## src/rtl/interrupt_sequencer_pkg.sv

```systemverilog
// irq_seq_pkg: shared types and defaults for the interrupt-entry sequencer.
// The state enum covers the whole entry sequence; the constants give the
// default vector location, drain depth and the zero padding used when the
// condition codes are pushed as a full stack word.
package irq_seq_pkg;

  typedef enum logic [2:0] {
    IDLE,
    DRAIN,
    PUSH_PCH,
    PUSH_PCL,
    PUSH_CCR,
    VEC_LO,
    VEC_HI,
    LOAD
  } irq_state_e;

  localparam int          DEF_DRAIN_CYCLES = 3;
  localparam logic [11:0] DEF_VEC_ADDR     = 12'h000;
  localparam int          PUSH_W           = 16;
  localparam int          DEF_CCR_W        = 3;
  localparam int          CCR_PAD_W        = PUSH_W - DEF_CCR_W;

endpackage

```

## src/rtl/interrupt_sequencer_if.sv

```systemverilog
// interrupt_sequencer_if: stack-push and vector-read handshakes between the
// sequencer (master) and the memory stage (slave).
interface interrupt_sequencer_if;
  import irq_seq_pkg::*;

  logic              push_req;
  logic [PUSH_W-1:0] push_data;
  logic              push_ack;
  logic              vec_req;
  logic [11:0]       vec_addr;
  logic              vec_ack;
  logic [15:0]       vec_data;

  modport master (
    output push_req, push_data, vec_req, vec_addr,
    input  push_ack, vec_ack, vec_data
  );

  modport slave (
    input  push_req, push_data, vec_req, vec_addr,
    output push_ack, vec_ack, vec_data
  );

endinterface

```

## src/rtl/interrupt_sequencer_edge_latch.sv

```systemverilog
// irq_edge_latch: rising-edge detect on the interrupt line plus a single
// pending flag. Further rises while pending merge into the one request.
module irq_edge_latch (
  input  logic clk,
  input  logic rst,
  input  logic irq_in,
  input  logic accept,
  output logic pending
);

  logic irq_prev;
  logic rise;

  assign rise = irq_in & ~irq_prev;

  // Track the previous line level so a held line requests entry only once
  always_ff @(posedge clk or posedge rst) begin
    if (rst) irq_prev <= 1'b0;
    else     irq_prev <= irq_in;
  end

  // A rise wins over acceptance so a request landing on the accept edge survives
  always_ff @(posedge clk or posedge rst) begin
    if (rst)         pending <= 1'b0;
    else if (rise)   pending <= 1'b1;
    else if (accept) pending <= 1'b0;
  end

endmodule

```

## src/rtl/interrupt_sequencer.sv

```systemverilog
// interrupt_sequencer: interrupt-entry controller sitting beside IF/ID.
// Freezes fetch, drains in-flight instructions, pushes PC high, PC low and
// CCR through the memory-stage stack port, reads the 32-bit handler vector,
// then pulses a fetch-PC load.
// Build option: define IRQ_NEST_EN to allow entry while a handler is active.
module interrupt_sequencer
  import irq_seq_pkg::*;
#(
  parameter int          PC_W         = 32,
  parameter int          CCR_W        = DEF_CCR_W,
  parameter int          DRAIN_CYCLES = DEF_DRAIN_CYCLES,
  parameter logic [11:0] VEC_ADDR     = DEF_VEC_ADDR
) (
  input  logic                  clk,
  input  logic                  rst,
  input  logic                  irq_in,
  input  logic                  rti_done_in,
  input  logic [PC_W-1:0]       pc_in,
  input  logic [CCR_W-1:0]      ccr_in,
  input  logic                  stall_in,
  input  logic                  redirect_in,
  output logic                  freeze_fetch,
  output logic                  inject_nop,
  interrupt_sequencer_if.master mem,
  output logic                  pc_load,
  output logic [PC_W-1:0]       pc_load_value,
  output logic                  in_isr,
  output logic                  busy
);

  localparam logic [2:0]  DRAIN_LOAD = 3'(DRAIN_CYCLES - 1);
  localparam logic [11:0] VEC_ADDR_HI = VEC_ADDR + 12'd1;

  irq_state_e       state_q, state_d;
  logic [2:0]       cnt_q, cnt_d;
  logic [PC_W-1:0]  ret_pc;
  logic [CCR_W-1:0] ret_ccr;
  logic [15:0]      vec_lo, vec_hi;
  logic             pending;
  logic             isr_block;
  logic             accept;

`ifdef IRQ_NEST_EN
  assign isr_block = 1'b0;
`else
  assign isr_block = in_isr;
`endif

  assign accept = (state_q == IDLE) & pending & ~stall_in & ~redirect_in & ~isr_block;
  assign busy   = (state_q != IDLE);
  assign pc_load_value = PC_W'({vec_hi, vec_lo});

  irq_edge_latch u_edge (
    .clk     (clk),
    .rst     (rst),
    .irq_in  (irq_in),
    .accept  (accept),
    .pending (pending)
  );

  // State and drain counter registers
  always_ff @(posedge clk or posedge rst) begin
    if (rst) begin
      state_q <= IDLE;
      cnt_q   <= 3'd0;
    end else begin
      state_q <= state_d;
      cnt_q   <= cnt_d;
    end
  end

  // Return state is snapshotted on the acceptance edge; vector halves as they arrive
  always_ff @(posedge clk or posedge rst) begin
    if (rst) begin
      ret_pc  <= '0;
      ret_ccr <= '0;
      vec_lo  <= '0;
      vec_hi  <= '0;
    end else begin
      if (accept) begin
        ret_pc  <= pc_in;
        ret_ccr <= ccr_in;
      end
      if (state_q == VEC_LO && mem.vec_ack) vec_lo <= mem.vec_data;
      if (state_q == VEC_HI && mem.vec_ack) vec_hi <= mem.vec_data;
    end
  end

  // Handler-active flag: set as the PC is loaded, cleared by RTI completion
  always_ff @(posedge clk or posedge rst) begin
    if (rst)                 in_isr <= 1'b0;
    else if (state_q == LOAD) in_isr <= 1'b1;
    else if (rti_done_in)    in_isr <= 1'b0;
  end

  // Next-state and Moore outputs; each handshake state waits for its ack
  always_comb begin
    state_d       = state_q;
    cnt_d         = cnt_q;
    freeze_fetch  = 1'b0;
    inject_nop    = 1'b0;
    mem.push_req  = 1'b0;
    mem.push_data = '0;
    mem.vec_req   = 1'b0;
    mem.vec_addr  = '0;
    pc_load       = 1'b0;
    case (state_q)
      IDLE: begin
        if (accept) begin
          state_d = DRAIN;
          cnt_d   = DRAIN_LOAD;
        end
      end
      DRAIN: begin
        if (cnt_q == 3'd0) state_d = PUSH_PCH;
        else               cnt_d   = cnt_q - 3'd1;
      end
      PUSH_PCH: begin
        mem.push_req  = 1'b1;
        mem.push_data = ret_pc[PC_W-1 -: 16];
        if (mem.push_ack) state_d = PUSH_PCL;
      end
      PUSH_PCL: begin
        mem.push_req  = 1'b1;
        mem.push_data = ret_pc[15:0];
        if (mem.push_ack) state_d = PUSH_CCR;
      end
      PUSH_CCR: begin
        mem.push_req  = 1'b1;
        mem.push_data = {{CCR_PAD_W{1'b0}}, ret_ccr};
        if (mem.push_ack) state_d = VEC_LO;
      end
      VEC_LO: begin
        mem.vec_req  = 1'b1;
        mem.vec_addr = VEC_ADDR;
        if (mem.vec_ack) state_d = VEC_HI;
      end
      VEC_HI: begin
        mem.vec_req  = 1'b1;
        mem.vec_addr = VEC_ADDR_HI;
        if (mem.vec_ack) state_d = LOAD;
      end
      LOAD: begin
        pc_load = 1'b1;
        state_d = IDLE;
      end
      default: state_d = IDLE;
    endcase
    if (state_q != IDLE) begin
      freeze_fetch = 1'b1;
      inject_nop   = 1'b1;
    end
  end

endmodule
```

## src/flat_wrapper.sv

```systemverilog
// flat-port wrapper written by rule: the top's interface ports become plain ports
module interrupt_sequencer_flat import irq_seq_pkg::*;
#(
  parameter int          PC_W         = 32,
  parameter int          CCR_W        = DEF_CCR_W,
  parameter int          DRAIN_CYCLES = DEF_DRAIN_CYCLES,
  parameter logic [11:0] VEC_ADDR     = DEF_VEC_ADDR
)
  (clk, rst, irq_in, rti_done_in, pc_in, ccr_in, stall_in, redirect_in, freeze_fetch, inject_nop, pc_load, pc_load_value, in_isr, busy, mem_push_req, mem_push_data, mem_vec_req, mem_vec_addr, mem_push_ack, mem_vec_ack, mem_vec_data);
  interrupt_sequencer_if mem_i ();
  input  logic clk;
  input  logic rst;
  input  logic irq_in;
  input  logic rti_done_in;
  input  logic [PC_W-1:0] pc_in;
  input  logic [CCR_W-1:0] ccr_in;
  input  logic stall_in;
  input  logic redirect_in;
  output logic freeze_fetch;
  output logic inject_nop;
  output logic pc_load;
  output logic [PC_W-1:0] pc_load_value;
  output logic in_isr;
  output logic busy;
  output wire logic [$bits(mem_i.push_req)-1:0] mem_push_req;
  output wire logic [$bits(mem_i.push_data)-1:0] mem_push_data;
  output wire logic [$bits(mem_i.vec_req)-1:0] mem_vec_req;
  output wire logic [$bits(mem_i.vec_addr)-1:0] mem_vec_addr;
  input wire logic [$bits(mem_i.push_ack)-1:0] mem_push_ack;
  input wire logic [$bits(mem_i.vec_ack)-1:0] mem_vec_ack;
  input wire logic [$bits(mem_i.vec_data)-1:0] mem_vec_data;
  assign mem_push_req = mem_i.push_req;
  assign mem_push_data = mem_i.push_data;
  assign mem_vec_req = mem_i.vec_req;
  assign mem_vec_addr = mem_i.vec_addr;
  assign mem_i.push_ack = mem_push_ack;
  assign mem_i.vec_ack = mem_vec_ack;
  assign mem_i.vec_data = mem_vec_data;
  interrupt_sequencer #(.PC_W(PC_W), .CCR_W(CCR_W), .DRAIN_CYCLES(DRAIN_CYCLES), .VEC_ADDR(VEC_ADDR)) u_core (.clk(clk), .rst(rst), .irq_in(irq_in), .rti_done_in(rti_done_in), .pc_in(pc_in), .ccr_in(ccr_in), .stall_in(stall_in), .redirect_in(redirect_in), .freeze_fetch(freeze_fetch), .inject_nop(inject_nop), .mem(mem_i), .pc_load(pc_load), .pc_load_value(pc_load_value), .in_isr(in_isr), .busy(busy));
endmodule
```

## config.mk

```make
export PLATFORM = asap7
export DESIGN_NAME = interrupt_sequencer_flat
export DESIGN_NICKNAME = d
export VERILOG_FILES = /design/src/rtl/interrupt_sequencer_pkg.sv /design/src/rtl/interrupt_sequencer_if.sv /design/src/rtl/interrupt_sequencer_edge_latch.sv /design/src/rtl/interrupt_sequencer.sv /design/src/flat_wrapper.sv
export SDC_FILE = /design/constraint.sdc
export NUM_CORES = 1
export LEC_CHECK = 0
export BUFFER_PORTS_ARGS = -buffer_cell BUFx2_ASAP7_75t_R
export CAP_MARGIN = 20
export CORE_MARGIN = 3
export CORE_UTILIZATION = 40
export CORNER = TC
export CTS_BUF_LIST = BUFx8_ASAP7_75t_R BUFx16f_ASAP7_75t_R
export DETAILED_ROUTE_END_ITERATION = 8
export GPL_TIMING_DRIVEN = 0
export HOLD_SLACK_MARGIN = 2.0
export PLACE_DENSITY = 0.72
export SYNTH_ARGS = -nofsm -noshare
export SYNTH_HDL_FRONTEND = slang
export SYNTH_SLANG_ARGS = --single-unit
```

## constraint.sdc

```tcl
# times in ps, capacitances in fF
create_clock -name clk -period 410 [get_ports clk]
set_input_delay 20.5 -clock clk [delete_from_list [all_inputs] [get_ports clk]]
set_output_delay 20.5 -clock clk [all_outputs]
set_load 3 [all_outputs]
```

==> flow_summary.json, run 1 <==
{
  "postCtsHoldBufs": 57,
  "worst_pin_slew_ps": 107.3,
  "setup_viol": 0,
  "clock_latency_ps": 53,
  "arrival_ps": 327,
  "slew_viol_final": 0,
  "root_buffer": "BUFx8",
  "dr_wl_m3_microns": 617,
  "synth_ff_type": "DFFASRHQNx1",
  "worstSetupEndpointType": "output pin",
  "hp-class": "input port to asynchronous set/reset pin",
  "fp.coreArea_sq_um": 127.3,
  "setup_tns_ps": 0,
  "n_antenna_cell": 0,
  "htree_levels": 3,
  "dpl.hpwl_mm": 1.146,
  "rsz0062_at_grt": "no",
  "clockBufferDepth": 2,
  "start_util_pct": 41.91,
  "max_freq_mhz": 2876,
  "path_clk_slew_ps": 16,
  "cts_setup_buffers": 0,
  "synthCells": 351,
  "avgSynthCellArea_sq_um": 0.1520,
  "vias": 4196,
  "area_growth_pct": 40.19,
  "cts_buffers": 9,
  "grt_pass1_wl_mm": 2.217,
  "synth.area.top_cells": "DFFASRHQNx1, OA21x2, NAND2x1, OAI22x1, BUFx2",
  "synth_warnings": 1,
  "finClkSkew_ps": 2.603,
  "p_per_area_nw_per_um2": 16260,
  "r2r_end": "u_core.ret_pc[10]",
  "gp_congestion": 0.5472,
  "synth_seq_cells": 76,
  "min_period_over_period_pct": 84.81,
  "wl_m4_microns": 265,
  "vdd_ir_drop_max_mv": 4.762,
  "wire_per_inst_microns": 2.079,
  "syn_area_sq_um": 53.36,
  "synthArstFlopShare_pct": 100.0,
  "slew_headroom_pct": 66.48,
  "die_w_microns": 17.55,
  "cts_resized": 0,
  "via_per_inst": 5.935,
  "synth_common_cells": "DFFASRHQNx1, NAND2x1, OA21x2",
  "wl_mm": 1.470,
  "critPathMaxFanout": 10,
  "hold_viol": 0,
  "grt_usage_pct": 5.820,
  "grt_pass1_vias": 4032,
  "clkSinkCount": 76,
  "yosysTopAreaCellShare_pct": 53.99,
  "drt_first_pass_iters": 2,
  "grt_start_max_net_pins": 31,
  "ys_types": 27,
  "crit_type": "register to output pin",
  "min_period_ps": 347.7,
  "wirelength_m2_microns": 468,
  "postRouteAntennaNets": 0,
  "ios": 126,
  "rr_startpoint": "u_core.state_q[0]",
  "reg2regPathDepth": 7,
  "place_area_sq_um": 68.44,
  "io_buffer_count": 114,
  "synth_seq_area_share_pct": 53.99,
  "p_total_w": 0.001217,
  "rows": 41,
  "design_area_sq_um": 74.81,
  "p_leak_nw": 54.60,
  "tritoncts": "built",
  "gr-total-overflow": 0,
  "drive_gt1_share_pct": 49.12,
  "die_area_sq_um": 308.0,
  "synth_top_area_cell": "DFFASRHQNx1",
  "cap_violations": 0,
  "whs_ps": 3.223,
  "drc": 0,
  "post-synth-top-count-cell": "DFFASRHQNx1",
  "crit_path_start_kind": "register",
  "reg2reg_slack_ps": 122,
  "worst_ep_required_time_ps": 390,
  "first_iter_violations": 123,
  "finish.net_count": 679,
  "dieHeight_microns": 17.55,
  "status": "finished, final reports clean"
}
state kept, by name, indices dropped and copies added, names as in the netlist:
signal                  cells
u_core.u_edge.irq_prev      1
u_core.ret_ccr              3
u_core.vec_hi              16
u_core.u_edge.pending       1
u_core.cnt_q                3
u_core.state_q              3
u_core.ret_pc              32
u_core.vec_lo              16
u_core.in_isr               1
logic make-up (layout without fill, tap and decap cells):
kind of cell,after synthesis,in the layout,synth area share [%]
AO/OA/AOI/OAI,97,97,20.25
XOR/XNOR,3,3,0.9016
buffers and inverters,77,266,8.770
flip-flops,76,76,53.99
other,2,87,0.1639
AND/OR/NAND/NOR,96,96,15.93
final cells by class:
| cell class | instances | area [sq um] |
|---|---|---|
| fillers | 651 | 52.52 |
| flip-flops and latches | 76 | 28.81 |
| multi-input cells | 196 | 19.79 |
| repair buffers | 173 | 13.11 |
| tie cells | 87 | 3.805 |
| plain buffers | 33 | 2.741 |
| well taps | 82 | 2.391 |
| inverters | 44 | 1.954 |
| clock buffers | 10 | 1.750 |
| clock inverters | 6 | 0.4666 |
metal layers:
| metal | GRT usage, % | part of all wire (%) |
|---|---|---|
| M4 | 4.647 | 18 |
| M2 | 10.97 | 32 |
| M7 | 0 | 0 |
| M6 | 0 | 0 |
| M5 | 3.152 | 8.0 |
| M3 | 10.25 | 42 |
power breakdown:
group / internal, W / switching [W] / total (W)
Clock: 0.0000886 / 0.0000826 / 0.000171
Sequential: 0.000365 / 0.0000783 / 0.000443
Combinational: 0.000297 / 0.000305 / 0.000602
placed cells by master, fill, tap and decap left out, types with 4 or more instances in the layout:
cell / netlist / final
OAI22x1: 16 / 16
AND2x2: 8 / 8
OR4x1: 5 / 5
AND3x1: 4 / 4
BUFx8: 0 / 10
NAND2x1: 72 / 72
DFFASRHQNx1: 76 / 76
BUFx6f: 4 / 4
TIEHIx1: 1 / 76
TIELOx1: 1 / 11
OA21x2: 68 / 68
AO21x1: 4 / 4
BUFx2: 26 / 197
INVx1: 43 / 42
how the worst max path moves through the flow:
stage	end	from	cells past startpoint	slack (ps)
global route	mem_push_data[3]	u_core.state_q[0]	6	50
detailed placement	mem_push_data[9]	u_core.state_q[0]	6	122
finish	mem_push_data[5]	u_core.state_q[0]	6	62
CTS	mem_push_data[3]	u_core.state_q[0]	6	61
global placement	u_core.state_q[1]	rst	2	121
floorplan	u_core.ret_pc[28]	u_core.state_q[0]	7	139
worst max-delay path, cell delays in order, from the launching register on:
cell and delay, ps:
DFFASRHQNx1 71, BUFx2 41, OR3x1 33, BUFx2 28
BUFx2 45, OAI22x1 21, BUFx2 29
stage by stage:
stage,instances,setup WS [ps],utilization [%]
3_3_place_gp,632,120.5,53.23
5_1_grt,707,50.21,58.75
3_5_place_dp,634,121.8,53.75
2_1_floorplan,436,138.5,-
4_1_cts,707,60.90,58.75
6_report,707,62.26,58.75
No activity file was read; power rests on OpenSTA's default activity.
==> run 2: changes to the inputs <==
--- a/config.mk
+++ b/config.mk
@@ -14,7 +14,7 @@
 export DETAILED_ROUTE_END_ITERATION = 8
 export GPL_TIMING_DRIVEN = 0
 export HOLD_SLACK_MARGIN = 2.0
-export PLACE_DENSITY = 0.72
+export PLACE_DENSITY = 0.75
 export SYNTH_ARGS = -nofsm -noshare
 export SYNTH_HDL_FRONTEND = slang
 export SYNTH_SLANG_ARGS = --single-unit
==> constraint.sdc (replaced) <==
# times in ps, capacitances in fF
create_clock -name clk -period 300 [get_ports clk]
set_input_delay 15 -clock clk [delete_from_list [all_inputs] [get_ports clk]]
set_output_delay 15 -clock clk [all_outputs]
set_load 3 [all_outputs]
==> flow_summary.json, run 2 (synthesized netlist as in run 1, its figures left out) <==
{
  "gr-total-overflow": 0,
  "root_buffer": "BUFx8",
  "area_growth_pct": 53.22,
  "largest_reg_flops": 32,
  "final_util_pct": 64.22,
  "tritoncts": "built",
  "rr_startpoint": "u_core.state_q[0]",
  "final_cell_mix": "BUFx2, DFFASRHQNx1, TIEHIx1",
  "worst_pin_slew_ps": 104.2,
  "layout_setup_ws_ps": -2.023,
  "arrival_ps": 338,
  "min_period_over_period_pct": 100.7,
  "wl_m4_microns": 288,
  "drive_gt1_share_pct": 55.38,
  "die_area_sq_um": 308.0,
  "rows": 41,
  "slowest_delay_ps": 67,
  "via_per_inst": 5.865,
  "crit_family": "simple AND/OR/NAND/NOR gates",
  "dr_wl_m3_microns": 705,
  "violations": "setup timing",
  "grt_pass1_wl_mm": 2.399,
  "clkSinkCount": 76,
  "die_w_microns": 17.55,
  "gp_congestion": 0.5350,
  "grt_usage_pct": 6.307,
  "n_antenna_cell": 0,
  "crit_path_start_kind": "register",
  "p_leak_nw": 65.20,
  "wl_mm": 1.597,
  "htree_levels": 3,
  "slew_viol_final": 0,
  "dpl.hpwl_mm": 1.164,
  "first_iter_violations": 81,
  "reg_top3": "u_core.ret_pc x32, u_core.vec_hi x16, u_core.vec_lo x16",
  "place_inst": 634,
  "vdd_ir_drop_max_mv": 6.837,
  "io_buffer_count": 114,
  "postRouteAntennaNets": 0,
  "crit_path_start": "u_core.state_q[0]",
  "cp_cell_sequence": "BUFx3 > AND3x4 > INVx4 > OR5x1 > BUFx6f > BUFx12f > NAND2x1 > OA21x2",
  "grt_pass1_vias": 4420,
  "setup_viol": 15,
  "clockBufferDepth": 2,
  "hp-class": "input port to register",
  "critPathMaxFanout": 8,
  "regMostFlops": "u_core.ret_pc",
  "cap_violations": 0,
  "ios": 126,
  "wirelength_m2_microns": 481,
  "cts_buffers": 9,
  "grt_start_max_net_pins": 33,
  "reg2reg_slack_ps": -2,
  "dieHeight_microns": 17.55,
  "finish.net_count": 742,
  "finClkSkew_ps": 2.494,
  "max_freq_mhz": 3311,
  "clock_latency_ps": 53,
  "path_buf_inv": 4,
  "cp_slowest_cell": "DFFASRHQNx1",
  "wire_per_inst_microns": 2.074,
  "hold_viol": 0,
  "fp.coreArea_sq_um": 127.3,
  "layout_commonest_cell": "BUFx2",
  "min_period_ps": 302.0,
  "p_per_area_nw_per_um2": 21550,
  "status": "finished with violations",
  "worst_ep_required_time_ps": 336,
  "slew_headroom_pct": 67.44,
  "stdcell_count": 770,
  "min_from": "mem_vec_data[11]",
  "p_total_w": 0.001762,
  "vias": 4516,
  "rsz0062_at_grt": "yes",
  "drt_first_pass_iters": 3,
  "worstSetupEndpointType": "register",
  "start_util_pct": 41.91,
  "drc": 0,
  "crit_type": "register to register",
  "path_clk_slew_ps": 16
}
==> run 2: power by group <==
| group | total [W] | switching, W | leakage, nW | internal [W] |
|---|---|---|---|---|
| Combinational | 0.000902 | 0.000439 | 47.6 | 0.000463 |
| Clock | 0.000247 | 0.000108 | 3.15 | 0.000140 |
| Sequential | 0.000613 | 0.000114 | 14.5 | 0.000499 |
==> run 2: tightest hold or removal path: cells and delay by family <==
| kind | cells | cell delay, ps |
|---|---|---|
| buffers and inverters | 2 | 34 |
| AO/OA/AOI/OAI | 1 | 23 |
==> run 2: cell type report <==
cell class | instances | area (sq um)
Multi-Input combinational cell | 196 | 20.38
Timing Repair Buffer | 236 | 18.46
Tap cell | 82 | 2.391
Sequential cell | 76 | 28.81
Fill cell | 609 | 45.56
Buffer | 33 | 3.528
Clock inverter | 4 | 0.2770
Inverter | 44 | 2.012
Tie cell | 87 | 3.805
Clock buffer | 12 | 2.100
==> run 2: layer usage <==
metal / GRT usage [%] / vias up
M7: 0 / -
M6: 0 / 0
M5: 3.270 / 2
M4: 4.826 / 77
M3: 11.67 / 326
M2: 11.54 / 2414
M1: - / 1697
==> run 2: through the flow <==
step | setup WS, ps | hold slack, ps | instance area (sq um) | TNS (ps)
floorplan | 28.51 | 4.624 | 57.08 | 0
global placement | 17.32 | 21.86 | 67.78 | 0
detailed placement | 17.15 | 22.02 | 68.44 | 0
CTS | -1.240 | 2.221 | 80.98 | -12.74
global route | -9.773 | 2.023 | 81.76 | -258.4
finish | -2.023 | 4.149 | 81.76 | -14.91
==> run 2: worst paths after layout <==
kind | depth (start not counted) | end
max in group asynchronous | 5 | u_core.ret_pc[15]
max reg2reg | 8 | u_core.ret_pc[19]
max | 8 | u_core.ret_pc[19]
min in group asynchronous | 4 | u_core.ret_pc[21]
min reg2reg | 1 | u_core.u_edge.pending
min | 3 | u_core.vec_lo[11]
==> run 2: what timing repair did <==
| action | CTS | global route |
|---|---|---|
| setup buffers | 6 | 1 |
| cloned | 5 | 0 |
| gates resized for setup | 32 | 14 |
| endpoints found under the hold margin | 88 | 2 |
| endpoints found under the setup margin | 10 | 51 |
| hold buffers | 107 | 2 |
| pin swaps | 1 | 0 |
==> run 3: changes to the inputs <==
--- a/config.mk
+++ b/config.mk
@@ -5,6 +5,7 @@
 export SDC_FILE = /design/constraint.sdc
 export NUM_CORES = 1
 export LEC_CHECK = 0
+export ABC_AREA = 1
 export BUFFER_PORTS_ARGS = -buffer_cell BUFx2_ASAP7_75t_R
 export CAP_MARGIN = 20
 export CORE_MARGIN = 3
@@ -14,7 +15,7 @@
 export DETAILED_ROUTE_END_ITERATION = 8
 export GPL_TIMING_DRIVEN = 0
 export HOLD_SLACK_MARGIN = 2.0
-export PLACE_DENSITY = 0.75
+export PLACE_DENSITY = 0.74
 export SYNTH_ARGS = -nofsm -noshare
 export SYNTH_HDL_FRONTEND = slang
 export SYNTH_SLANG_ARGS = --single-unit
==> flow_summary.json, run 3 <==
{
  "status": "finished, final reports clean",
  "yosysTopAreaCellShare_pct": 50.95,
  "vias": 4698,
  "n_antenna_cell": 0,
  "crit_family": "buffers and inverters",
  "max_freq_mhz": 3427,
  "clockBufferDepth": 2,
  "setup_viol": 0,
  "critPathMaxFanout": 10,
  "rsz0062_at_grt": "no",
  "vdd_ir_drop_max_mv": 8.190,
  "synthArstFlopShare_pct": 100.0,
  "crit_type": "register to output pin",
  "gr-total-overflow": 0,
  "cp_cell_sequence": "BUFx6f > NOR2x1 > BUFx3 > AO32x1 > BUFx2",
  "clkSinkCount": 76,
  "clock_latency_ps": 54,
  "synth_comb_area_leader": "simple AND/OR/NAND/NOR gates",
  "postRouteAntennaNets": 0,
  "syn_area_sq_um": 56.54,
  "grt_usage_pct": 6.097,
  "p_leak_nw": 58.28,
  "grt_use_m4_pct": 2.637,
  "slew_headroom_pct": 75.11,
  "first_iter_violations": 77,
  "synthCells": 400,
  "die_area_sq_um": 320.0,
  "via_per_inst": 5.779,
  "synth_common_cells": "DFFASRHQNx1, INVx1, NOR2x1",
  "worst_ep_required_time_ps": 285,
  "grt_pass1_wl_mm": 2.445,
  "slowest_delay_ps": 64,
  "gp_congestion": 0.5417,
  "wl_m4_microns": 190,
  "rr_startpoint": "u_core.state_q[2]",
  "regMostFlops": "u_core.ret_pc",
  "setup_tns_ps": 0,
  "synth_seq_cells": 76,
  "p_per_area_nw_per_um2": 21600,
  "cp_slowest_cell": "DFFASRHQNx1",
  "worst_pin_slew_ps": 79.63,
  "fp.coreArea_sq_um": 137.3,
  "synth_warnings": 1,
  "arrival_ps": 277,
  "busiest_layer": "M3",
  "hold_viol": 0,
  "dpl.hpwl_mm": 1.194,
  "final_cell_mix": "BUFx2, DFFASRHQNx1, TIEHIx1",
  "min_period_over_period_pct": 97.26,
  "final_util_pct": 59.87,
  "wl_mm": 1.610,
  "reg_top3": "u_core.ret_pc x32, u_core.vec_hi x16, u_core.vec_lo x16",
  "htree_levels": 3,
  "io_buffer_count": 114,
  "finish.net_count": 781,
  "synth_ff_type": "DFFASRHQNx1",
  "dieHeight_microns": 17.89,
  "place_area_sq_um": 71.73,
  "synth_seq_area_share_pct": 50.95,
  "synthSimpleGateAreaFrac_pct": 18.51,
  "crit_path_start": "u_core.state_q[0]",
  "root_buffer": "BUFx8",
  "wirelength_m2_microns": 487,
  "synth_top_area_cell": "DFFASRHQNx1",
  "grt_start_max_net_pins": 33,
  "reg2regPathDepth": 7,
  "finClkSkew_ps": 2.943,
  "synth.area.top_cells": "DFFASRHQNx1, NOR2x1, AO21x1, INVx1, AND3x1",
  "drive_gt1_share_pct": 42.23,
  "path_clk_slew_ps": 17,
  "grt_pass1_vias": 4612,
  "cts_buffers": 9,
  "layout_commonest_cell": "BUFx2",
  "start_util_pct": 41.18,
  "wire_per_inst_microns": 1.980,
  "grtUsagem3_pct": 11.88,
  "ys_types": 30,
  "drt_first_pass_iters": 4,
  "min_period_ps": 291.8,
  "design_area_sq_um": 82.20,
  "tritoncts": "built",
  "synth_xor_area_share_pct": 1.135,
  "post-synth-top-count-cell": "DFFASRHQNx1",
  "worstSetupEndpointType": "output pin",
  "rows": 43,
  "area_growth_pct": 45.38,
  "drc": 0,
  "m2_usage_pct": 11.05,
  "synth-compound-area-share_pct": 17.02,
  "slew_viol_final": 0,
  "die_w_microns": 17.89,
  "cap_violations": 0,
  "ios": 126,
  "r2r_end": "u_core.vec_hi[15]",
  "dr_wl_m3_microns": 760,
  "hp-class": "input port to asynchronous set/reset pin",
  "avgSynthCellArea_sq_um": 0.1414,
  "crit_path_start_kind": "register",
  "largest_reg_flops": 32,
  "path_buf_inv": 3,
  "synthAdderAreaFrac_pct": 0,
  "reg2reg_slack_ps": 53
}
==> run 3: changes by cell type after synthesis, sizes merged, moves of 16 or more <==
cell,previous run,this run
AND3,4,20
AO21,4,69
INV,44,77
NAND2,72,14
NOR2,3,65
OA21,68,0
OAI22,16,0
==> run 3: logic make-up after synthesis <==
kind of cell	count (synthesis)
other	2
AND/OR/NAND/NOR	109
XOR/XNOR	4
AO/OA/AOI/OAI	97
buffers and inverters	112
flip-flops	76
==> run 3: per-layer routing <==
metal / vias up / part of all wire [%]
M7: - / 0
M6: 0 / 0
M5: 4 / 11
M4: 117 / 12
M3: 312 / 47
M2: 2462 / 30
M1: 1803 / -
==> run 3: what timing repair did <==
item	4_1_cts	5_1_grt
hold buffers	109	0
hold endpoints to repair	82	0
setup buffers	1	0
setup endpoints to repair	13	15
pin swaps	0	0
gates resized for setup	3	3
==> run 3: worst max-delay path by stage <==
stage / end / slack [ps] / depth (start not counted)
floorplan: u_core.state_q[2] / 62 / 7
finish: mem_push_data[11] / 8 / 5
detailed placement: mem_push_data[11] / 42 / 5
global route: mem_push_data[11] / 0.01 / 5
global placement: u_core.vec_hi[10] / 14 / 2
CTS: mem_push_data[11] / 2 / 5
==> run 3: stage by stage <==
| stage | hold WS, ps | total power [W] | worst slack [ps] | cells |
|---|---|---|---|---|
| after floorplan | 4.624 | 0.001288 | 62.08 | 485 |
| after CTS | 8.016 | 0.001784 | 2.028 | 813 |
| after global routing | 8.678 | 0.001848 | 0.009770 | 813 |
| final | 7.965 | 0.001775 | 8.219 | 813 |
| after detailed placement | 22.08 | 0.001512 | 41.52 | 687 |
| after global placement | 21.76 | 0.001499 | 13.79 | 685 |
==> run 3: power breakdown <==
part / switching (W) / internal, W / leakage, nW / total [W]
sequential: 0.0000983 / 0.000511 / 13.1 / 0.000609
combinational: 0.000496 / 0.000430 / 42.3 / 0.000925
clock: 0.000111 / 0.000130 / 2.96 / 0.000241
==> run 3: worst reg2reg max path, stage delays in order (launching register included) <==
cell         delay, ps
DFFASRHQNx1         58
BUFx4f              29
INVx4               19
AND3x1              31
BUFx6f              23
BUFx6f              25
AND3x1              27
AO21x2              17
==> run 3: cell type report <==
class	count	area (sq um)
multi-input cells	210	20.85
clock buffers	11	1.925
plain buffers	35	3.499
clock inverters	5	0.3353
flip-flops and latches	76	28.81
inverters	77	3.485
well taps	86	2.508
tie cells	87	3.805
fillers	713	55.10
repair buffers	226	16.99
